File: config.mk
export PLATFORM = asap7
export DESIGN_NAME = load_store_unit
export DESIGN_NICKNAME = d
export VERILOG_FILES = /design/src/rtl/lsu_pkg.sv /design/src/rtl/mem_lane_format.sv /design/src/rtl/load_store_unit.sv
export SDC_FILE = /design/constraint.sdc
export NUM_CORES = 1
export LEC_CHECK = 0
export BUFFER_PORTS_ARGS = -buffer_cell BUFx2_ASAP7_75t_R
export CORE_UTILIZATION = 40
export CORNER = TC
export DETAILED_ROUTE_END_ITERATION = 6
export PLACE_DENSITY = 0.68
export SETUP_SLACK_MARGIN = 30.0
export SYNTH_ARGS = -nofsm -noshare
export SYNTH_HDL_FRONTEND = slang
export SYNTH_SLANG_ARGS = --single-unit
File: constraint.sdc
# times in ps, capacitances in fF
create_clock -name clk -period 520 [get_ports clk]
set_input_delay 78 -clock clk [delete_from_list [all_inputs] [get_ports clk]]
set_output_delay 78 -clock clk [all_outputs]
set_load 2 [all_outputs]
File: src/rtl/lsu_pkg.sv
// Shared definitions for the load/store unit: access-size encodings and FSM states.
package lsu_pkg;

    // Access size encodings carried on req_size / ram_size
    localparam logic [1:0] SZ_BYTE = 2'b00;
    localparam logic [1:0] SZ_HALF = 2'b01;
    localparam logic [1:0] SZ_WORD = 2'b10;
    localparam logic [1:0] SZ_RSVD = 2'b11;

    // Control FSM states
    typedef enum logic [1:0] {
        ST_IDLE   = 2'd0,
        ST_ACCESS = 2'd1,
        ST_RESP   = 2'd2
    } lsu_state_e;

endpackage

File: src/rtl/mem_lane_format.sv
// Combinational data formatting between the core and the SRAM:
// store data is replicated onto every byte lane the access could target,
// and right-justified load data is zero- or sign-extended to 32 bits.
module mem_lane_format
    import lsu_pkg::*;
(
    input  logic [1:0]  i_size,
    input  logic        i_signed,
    input  logic [31:0] i_wdata,
    input  logic [31:0] i_rdata,
    output logic [31:0] o_wdata,
    output logic [31:0] o_rdata
);

    // Lane placement of store data and extension of load data per access size
    always_comb begin
        o_wdata = i_wdata;
        o_rdata = i_rdata;
        case (i_size)
            SZ_BYTE: begin
                o_wdata = {4{i_wdata[7:0]}};
                o_rdata = {{24{i_signed & i_rdata[7]}}, i_rdata[7:0]};
            end
            SZ_HALF: begin
                o_wdata = {2{i_wdata[15:0]}};
                o_rdata = {{16{i_signed & i_rdata[15]}}, i_rdata[15:0]};
            end
            SZ_WORD: begin
                o_wdata = i_wdata;
                o_rdata = i_rdata;
            end
            default: begin
                // Reserved size never reaches the RAM (it faults at acceptance)
                o_wdata = i_wdata;
                o_rdata = i_rdata;
            end
        endcase
    end

endmodule

File: src/rtl/load_store_unit.sv
// Load/store unit bridging a valid/ready request channel to a 1 KiB SRAM
// window. One access in flight: IDLE accepts, ACCESS drives the RAM for a
// single cycle, RESP holds the result until the requester takes it.
// Misaligned, reserved-size and out-of-window requests skip the RAM and
// answer with a fault directly.
module load_store_unit
    import lsu_pkg::*;
#(
    parameter logic [31:0] BASE_ADDR = 32'h2000_0000
) (
    input  logic        clk,
    input  logic        rst,
    input  logic        req_valid,
    output logic        req_ready,
    input  logic        req_write,
    input  logic [1:0]  req_size,
    input  logic        req_signed,
    input  logic [31:0] req_addr,
    input  logic [31:0] req_wdata,
    output logic        resp_valid,
    input  logic        resp_ready,
    output logic [31:0] resp_rdata,
    output logic        resp_fault,
    output logic        ram_we,
    output logic [1:0]  ram_size,
    output logic [9:0]  ram_addr,
    output logic [31:0] ram_wdata,
    input  logic [31:0] ram_rdata
);

    lsu_state_e  r_state;
    lsu_state_e  w_next_state;
    logic        r_write;
    logic [1:0]  r_size;
    logic        r_signed;
    logic [9:0]  r_addr;
    logic [31:0] r_wdata;
    logic [31:0] r_rdata;
    logic        r_fault;

    logic        w_accept;
    logic        w_align_fault;
    logic        w_window_miss;
    logic        w_fault;
    logic [31:0] w_lane_wdata;
    logic [31:0] w_load_data;

    assign req_ready  = (r_state == ST_IDLE);
    assign resp_valid = (r_state == ST_RESP);
    assign resp_rdata = r_rdata;
    assign resp_fault = r_fault;
    assign w_accept   = req_valid & req_ready;

    // Only the upper address bits select the window; the low 10 bits index the SRAM
    assign w_window_miss = (req_addr[31:10] != BASE_ADDR[31:10]);
    assign w_fault       = w_align_fault | w_window_miss;

    // Alignment / size legality of the incoming request
    always_comb begin
        w_align_fault = 1'b0;
        case (req_size)
            SZ_BYTE: w_align_fault = 1'b0;
            SZ_HALF: w_align_fault = req_addr[0];
            SZ_WORD: w_align_fault = (req_addr[1:0] != 2'b00);
            default: w_align_fault = 1'b1;
        endcase
    end

    // Next-state logic
    always_comb begin
        w_next_state = r_state;
        case (r_state)
            ST_IDLE: begin
                if (w_accept) begin
                    w_next_state = w_fault ? ST_RESP : ST_ACCESS;
                end else begin
                    w_next_state = ST_IDLE;
                end
            end
            ST_ACCESS: w_next_state = ST_RESP;
            ST_RESP: begin
                if (resp_ready) begin
                    w_next_state = ST_IDLE;
                end else begin
                    w_next_state = ST_RESP;
                end
            end
            default: w_next_state = ST_IDLE;
        endcase
    end

    // State register
    always_ff @(posedge clk) begin
        if (rst) begin
            r_state <= ST_IDLE;
        end else begin
            r_state <= w_next_state;
        end
    end

    // Request latch at acceptance and load-result capture at the end of ACCESS
    always_ff @(posedge clk) begin
        if (rst) begin
            r_write  <= 1'b0;
            r_size   <= 2'b00;
            r_signed <= 1'b0;
            r_addr   <= 10'h000;
            r_wdata  <= 32'h0000_0000;
            r_rdata  <= 32'h0000_0000;
            r_fault  <= 1'b0;
        end else if (w_accept) begin
            r_write  <= req_write;
            r_size   <= req_size;
            r_signed <= req_signed;
            r_addr   <= req_addr[9:0];
            r_wdata  <= req_wdata;
            r_rdata  <= 32'h0000_0000;
            r_fault  <= w_fault;
        end else if (r_state == ST_ACCESS) begin
            r_rdata  <= r_write ? 32'h0000_0000 : w_load_data;
        end else begin
            r_rdata  <= r_rdata;
        end
    end

    // RAM port: active only during ACCESS; a write is suppressed while rst is high
    always_comb begin
        ram_we    = 1'b0;
        ram_size  = 2'b00;
        ram_addr  = 10'h000;
        ram_wdata = 32'h0000_0000;
        if (r_state == ST_ACCESS) begin
            ram_we    = r_write & ~rst;
            ram_size  = r_size;
            ram_addr  = r_addr;
            ram_wdata = w_lane_wdata;
        end else begin
            ram_we    = 1'b0;
            ram_size  = 2'b00;
            ram_addr  = 10'h000;
            ram_wdata = 32'h0000_0000;
        end
    end

    mem_lane_format u_lane_format (
        .i_size   (r_size),
        .i_signed (r_signed),
        .i_wdata  (r_wdata),
        .i_rdata  (ram_rdata),
        .o_wdata  (w_lane_wdata),
        .o_rdata  (w_load_data)
    );

endmodule

==> Word level (Yosys, flattened, before mapping) <==
Cells that the tools add are included.
{ "totals": {"regBits": 81, "in_bits": 104, "output_inout_bits": 80, "word_cells": 37} }
{ "op_classes": {"eq_ne": 6, "n_mux": 12, "bitwise_logic": 6, "n_reduce_logical": 5} }
{ "op_table": {"columns": ["op", "n"], "rows": [
  ["one-hot mux 32 bit (2 select lines)", 2],
  ["two-way mux 32 bit", 2],
  ["!= test 22 x 20 -> 1 bit (second input constant)", 1],
  ["two-way mux 10 bit", 1],
  ["two-way mux 2 bit", 4],
  ["== test 2 x 1 -> 1 bit (second input constant)", 3],
  ["zero test 2 bit", 3],
  ["one-hot mux 2 bit (3 select lines)", 1],
  ["AND 1 bit", 4],
  ["== test 2 bit (second input constant)", 2],
  ["one-hot mux 1 bit (3 select lines)", 1],
  ["nonzero test 2 bit", 1],
  ["OR reduction 2 bit", 1],
  ["two-way mux 1 bit", 1],
  ["NOT 1 bit", 1],
  ["bitwise OR 1 bit", 1]
]} }

==> Depth between registers and ports, before layout <==
Gate-level depths: netlist (run 1).
{ "depth": {"depth_word": 6, "depth_mapped": 7, "mapped_depth_nobuf": 5} }

==> By module <==
Synthesis (run 1) repeated with hierarchy kept, for this count alone.
{ "unflattened": {"hier_cells": 568, "hier_area_um2": 65.756} }
{ "modules_own_cells": {"columns": ["module", "n_inst", "cells_each", "area_each_um2", "seq_area_each_um2"], "rows": [
  ["load_store_unit", 1, 447, 54.179, 23.620],
  ["mem_lane_format", 1, 121, 11.577, 0.000]
]} }

==> Least setup slack after synthesis (run 1) <==
OpenSTA, ideal clock, no wires.
{ "synth_timing": {"path_type": "register -> output", "from": "reg r_size[0]", "to": "out ram_wdata[14]", "arrival_ps": 229.2, "setup_slack_ps": 212.8, "path_stages_with_launch": 7, "n_path_buf": 3, "path_cell_list": "DFFHQNx1 -> BUFx2 -> NAND2x1 -> BUFx3 -> BUFx2 -> NAND2x1 -> OA211x2"} }
{ "synth_via": {"elab_chain_len": 3, "elab_cells_between_ends": 4, "cone_classes": "eq/ne: 1; mux: 2; reduce/logical: 1"} }
{ "synth_rtl": {"columns": ["item", "line", "source"], "rows": [
  ["start: declaration", "load_store_unit.sv:34", "logic [1:0] r_size;"],
  ["start signal: assignment", "load_store_unit.sv:113", "r_size <= req_size;"],
  ["== test 2 x 1 -> 1 bit / zero test 2 bit (equally long branches)", "mem_lane_format.sv:19", "case (i_size)"],
  ["one-hot mux 32 bit (2 select lines) (*)", "mem_lane_format.sv:19", null],
  ["two-way mux 32 bit (*)", "load_store_unit.sv:132", "if (r_state == ST_ACCESS) begin"],
  ["end: declaration", "load_store_unit.sv:27", "output logic [31:0] ram_wdata,"]
]} }
Every way passes the cells marked *; elsewhere a longest branch is shown, timed or not.

==> Worst setup path in the final report (run 1) <==
{ "layout_timing": {"from": "reg r_size[0]", "to": "out ram_wdata[15]"} }
Same word-level chain as after synthesis.

==> metrics.yaml, run 1 <==
clk_pin_slew_ps: 24
drv_cap: 0
port_buffers: 183
power_frac_seq_pct: 52.5
required_ps: 442
rrSetupSlack_ps: 168
synth.avg_cell_area_um2: 0.126
critPathMaxStageDelay_ps: 113
h-tree-depth: 3
rsz0062_at_grt: "no"
worst_ir_drop_vdd_v: 0.00153
grt_most_used_layer: "M2"
synth-seq-cells: 81
p_int_w: 0.000287
syn_area_um2: 59.4
ant_nets: 0
drt_iter0_markers: 98
die_y_um: 14.2
reg2reg_from: "r_state[1]"
cts_setup_buffers: 0
boundaryPins: 184
place_congestion: 0.580
clkPwrFrac_pct: 30.3
power_frac_comb_pct: 17.2
syn_nets: 576
grt_start_max_net_pins: 84
m2_usage_pct: 20.0
postPlaceCellArea_um2: 72.7
nFillCells: 780
drv_slew: 0
setup_viol: 0
cp_max_fo: 24
hpwl_um: 1140
m4_usage_pct: 4.39
slew_headroom_pct: 36.1
status: "complete, no violations"
drive_above_1_share_pct: 58.5
clock_skew_ps: 3.54
cts_buffers: 9
power.switching_w: 0.000103
use_m3_pct: 17.3
cp_num_buf_inv: 1
n_antenna_cell: 0
grtUsageTotal_pct: 9.29
endpoint: "ram_wdata[15]"
holdBufCountCts: 0
drcViolationCount: 0
achievable-frequency_ghz: 2.29
routedWlPerCell_um: 2.14
cts_tree: "built"
setup_tns_ps: 0
worstMarginPinSlew_ps: 205
multi_input_area_um2: 30.4
cpMostUsedCell: "NAND2x1"
vias: 4890
area_growth_pct: 25.2
power.total_w: 0.000390
routed_wl_um: 1540
finalHoldViolations: 0
synth_cell_types: 22
critPathKind: "reg2out"
clkSinkCount: 81
fp.dieW_um: 14.2
worstSetupStartpoint: "r_size[0]"
drtPass1Iterations: 3
cp_num_cells: 4
cp_data_arrival_time_ps: 358
timing.rr.end: "r_wdata[14]"
end_kind: "output pin"
cts_resized: 0
regArea_um2: 23.6
fin_nets: 733
root_buffer: "BUFx4"
fin_crit_ps: 436
reg2reg_depth: 4
yosysWarnings: 1
switching_share_pct: 26.4
power_density_nw_per_um2: 5240
post-route-cell-area_um2: 74.4
cp_top_family: "simple AND/OR/NAND/NOR gates"
post-route-util_pct: 51.5
grt_pass1_vias: 4691
path_cells: "NAND2x1, NAND2x1, OA211x2, BUFx2"
grt_first_pass_wirelength_um: 2330
viasPerCell: 6.78
cp-start-kind: "flip-flop"
cp_slowest_cell: "NAND2x1"
worstHoldPathType: "in2reg"
seq_area_frac_synth_pct: 39.8
cts.path.max_buffers: 2
grt-ovfl-total: 0
leakagePower_nw: 71.4
min_period_over_period_pct: 83.8
die_area_um2: 201
rows: 44
clock_latency_ps: 64
core_um2: 144
start_util_pct: 41.1
syn_inst: 472
-- how the worst min path moves through the flow --
| stage | to | slack, ps | from | cells past startpoint |
|---|---|---|---|---|
| floorplan | resp_rdata[10] | 82 | resp_rdata[10] | 2 |
| global placement | resp_rdata[9] | 76 | resp_rdata[9] | 2 |
| detailed placement | resp_rdata[8] | 76 | resp_rdata[8] | 2 |
| CTS | r_state[0] | 39 | rst | 3 |
| global route | r_wdata[8] | 35 | req_wdata[8] | 2 |
| finish | r_state[0] | 41 | rst | 3 |
-- Yosys cell counts (all sizes together) --
master	n	area [um2]
OR5	2	0.233
OR2	8	0.700
AND2	44	3.85
AO221	1	0.160
AO22	8	1.05
OA211	79	9.21
OA21	33	3.37
OA22	1	0.146
NAND2	54	4.72
DFFHQN	81	23.6
OR4	4	0.423
OR3	3	0.262
AOI211	8	1.40
AND4	2	0.204
NOR2	12	1.05
AO21	29	2.54
INV	49	2.14
AND3	12	1.05
BUF	42	3.24
-- cell families (layout without fill, tap and decap cells) --
logic type	count (synthesis)	after routing	share of synthesized area (%)
buffers and inverters	91	252	9.06
and+or+nand+nor	141	141	21.0
DFF	81	81	39.8
AOI/OAI and AO/OA	159	159	30.1
-- metal layers --
metal  routed length, um  part of all wire (%)
M7                     0                     0
M6                     0                     0
M5                   101                   6.5
M4                   180                    12
M3                   691                    45
M2                   568                    37
-- worst min-delay path, stage by stage --
cell,delay (ps)
BUFx2,19
OR3x1,16
INVx1,7
-- per-stage QoR --
step,instances,hold WS (ps),setup WS [ps]
final,721,40.5,84.2
after global routing,721,35.1,64.7
after CTS,721,39.5,81.7
after detailed placement,706,76.0,156
after global placement,706,76.0,161
after floorplan,472,82.4,213
-- power by group through the flow --
stage | registers (W) | logic, W | clock network [W]
after global routing | 0.000205 | 0.0000704 | 0.000126
after floorplan | 0.000209 | 0.0000522 | 0
after detailed placement | 0.000212 | 0.0000666 | 0
final | 0.000204 | 0.0000672 | 0.000118
after global placement | 0.000212 | 0.0000662 | 0
after CTS | 0.000205 | 0.0000669 | 0.000120
-- state kept, by name, indices dropped and copies added, names as in the netlist --
register	count
r_addr	10
resp_rdata	32
r_state	2
resp_fault	1
r_write	1
r_size	2
r_wdata	32
r_signed	1
-- cell type report --
type | instances | share of cell area (%)
repair buffers | 188 | 18.8
well taps | 88 | 3.45
inverters | 49 | 2.88
multi-input cells | 300 | 40.8
clock buffers | 14 | 2.20
clock inverters | 1 | 0.0980
flip-flops and latches | 81 | 31.8
-- cell usage in the layout (no fill, tap or decap), types with 3 or more instances in the layout --
master,instances
AOI211x1,8
OR4x1,3
AO21x1,29
BUFx4,9
NOR2x1,12
AO22x1,8
INVx1,49
BUFx2,184
AND2x2,44
OR2x2,8
OA21x2,33
OA211x2,79
BUFx6f,3
AND3x1,12
OR3x1,3
DFFHQNx1,81
NAND2x1,54
No activity file was read; power rests on OpenSTA's default activity.
==> run 2, diff against run 1 <==
Settings changed: PLACE_DENSITY 0.68 to 0.71.
Clock period 520 ps to 380 ps, I/O delays scaled along.
==> run 2 against run 1 <==
  * Hold slack worse by 19 ps
  * Non-clock buffer count grew 8
  * Clock-buffer cell count increased by 1
  * Largest power group unchanged
==> metrics.yaml, run 2 (same netlist as run 1, synthesis figures left out) <==
multi_input_area_um2: 30.5  # +0.48%
holdBufCountCts: 0  # unchanged
grt_start_max_net_pins: 62  # -26%
regArea_um2: 23.6  # about the same
die_area_um2: 201  # unchanged
fin_nets: 741  # +1.1%
drcViolationCount: 0  # unchanged
finalHoldViolations: 0  # unchanged
root_buffer: "BUFx4"
cts_tree: "built"
cp_max_fo: 45  # +88%
die_y_um: 14.2  # unchanged
drive_above_1_share_pct: 59.5  # +1.0 points
worstHoldPathType: "in2reg"
worstHoldStart: "req_wdata[19]"
viasPerCell: 6.89  # +1.5%
cts_buffers: 9  # unchanged
reg2reg_from: "r_state[1]"
power.total_w: 0.000537  # +38%
drv_slew: 0  # unchanged
setup_slack_ps: 35.9  # -48.3 ps
h-tree-depth: 3  # unchanged
fp.dieW_um: 14.2  # unchanged
place_congestion: 0.575  # -0.91%
fin_crit_ps: 344
status: "complete, no violations"
required_ps: 323  # -119 ps
power_density_nw_per_um2: 7100  # +36%
achievable-frequency_ghz: 2.91
drt-m2-wl_um: 535  # -5.8%
cp-start-kind: "flip-flop"
rsz0062_at_grt: "yes"
clkSinkCount: 81  # unchanged
critPathKind: "reg2out"
hpwl_um: 1160  # +1.9%
nFillCells: 755  # -3.2%
grt_first_pass_wirelength_um: 2330  # -0.30%
end_kind: "output pin"
rows: 44  # unchanged
start_util_pct: 41.1  # unchanged
setup_tns_ps: 0  # unchanged
wl_m3_um: 672  # -2.7%
vias: 5027  # +2.8%
drt_iter0_markers: 89  # -9.2%
grtUsageTotal_pct: 9.32  # +0.029 points
worstSetupStartpoint: "r_state[1]"
setup_viol: 0  # unchanged
min_period_over_period_pct: 90.5
finalNonFillerCells: 730  # +1.2%
worstMarginPinSlew_ps: 158  # -46.3 ps
final_cell_mix: "186 x BUFx2, 80 x DFFHQNx1, 79 x OA211x2"
routed_wl_um: 1540  # about the same
routedWlPerCell_um: 2.11  # -1.3%
drtPass1Iterations: 4  # +1
cts.path.max_buffers: 2  # unchanged
postPlaceCellArea_um2: 73.1  # +0.68%
grt_pass1_vias: 4747  # +1.2%
area_growth_pct: 27.3
dp_cells: 711  # +0.71%
final_common_cell: "BUFx2"
drv_cap: 0  # unchanged
cp_data_arrival_time_ps: 287  # -71 ps
boundaryPins: 184  # unchanged
slew_headroom_pct: 50.5  # +14 points
clk_pin_slew_ps: 25  # about the same
grt-ovfl-total: 0  # unchanged
clock_skew_ps: 4.17  # +0.626 ps
wl_m4_um: 216  # +20%
leakagePower_nw: 73.6  # +3.1%
clock_latency_ps: 65  # about the same
core_um2: 144  # unchanged
worst_ir_drop_vdd_v: 0.00186  # +22%
port_buffers: 183  # unchanged
ant_nets: 0  # unchanged
post-route-cell-area_um2: 75.6  # +1.6%
n_antenna_cell: 0  # unchanged
dp_slack_ps: 87.2  # -68.8 ps
==> run 2: changes by cell type in the layout (fill, tap and decap cells not counted), sizes merged <==
cell,delta
BUF,+9
==> run 2: worst max-delay path: stages (launching register included) <==
cell      delay (ps)
DFFHQNx1          76
NAND2x2           40
BUFx12f           32
OR3x1             27
INVx1              8
BUFx2             21
==> run 2: path summary, 6_finish.rpt <==
kind	cells after the start	slack [ps]	endpoint
worst max-delay path	5	36	ram_we
worst min-delay path	2	21	r_wdata[19]
worst max register to register	5	88	r_wdata[24]
worst min register to register	2	76	resp_rdata[8]
==> run 2: cell type report <==
type | instances | share of cell area (%)
clock buffers | 15 | 2.20
multi-input cells | 300 | 40.4
flip-flops and latches | 81 | 31.3
inverters | 49 | 2.86
well taps | 88 | 3.40
repair buffers | 196 | 19.8
clock inverters | 1 | 0.0965
==> run 2: stage by stage <==
| stage | hold slack [ps] | utilization (%) |
|---|---|---|
| after global routing | 15.4 | 52.3 |
| after global placement | 76.1 | 50.7 |
| after floorplan | 64.1 | - |
| after detailed placement | 76.0 | 50.7 |
| final | 21.1 | 52.3 |
| after CTS | 18.8 | 52.1 |
==> run 2: repair_timing <==
action | 4_1_cts | 5_1_grt
setup buffers | 2 | 1
setup endpoints to repair | 24 | 18
resized for setup | 3 | 7
gates cloned | 0 | 0
==> run 2: report_power, final <==
group	leakage (nW)	total [W]	switching [W]	internal (W)
clock network	2.11	0.000162	0.0000840	0.0000780
registers	18.1	0.000278	0.0000117	0.000266
logic	53.4	0.0000966	0.0000460	0.0000506
total	73.6	0.000537	0.000142	0.000395
==> run 2: layer usage <==
metal	GRT usage, %	part of all wire, %
M2	19.0	35
M3	17.1	44
M4	5.80	14
M5	4.01	7.5
M6	0	0
M7	0	0
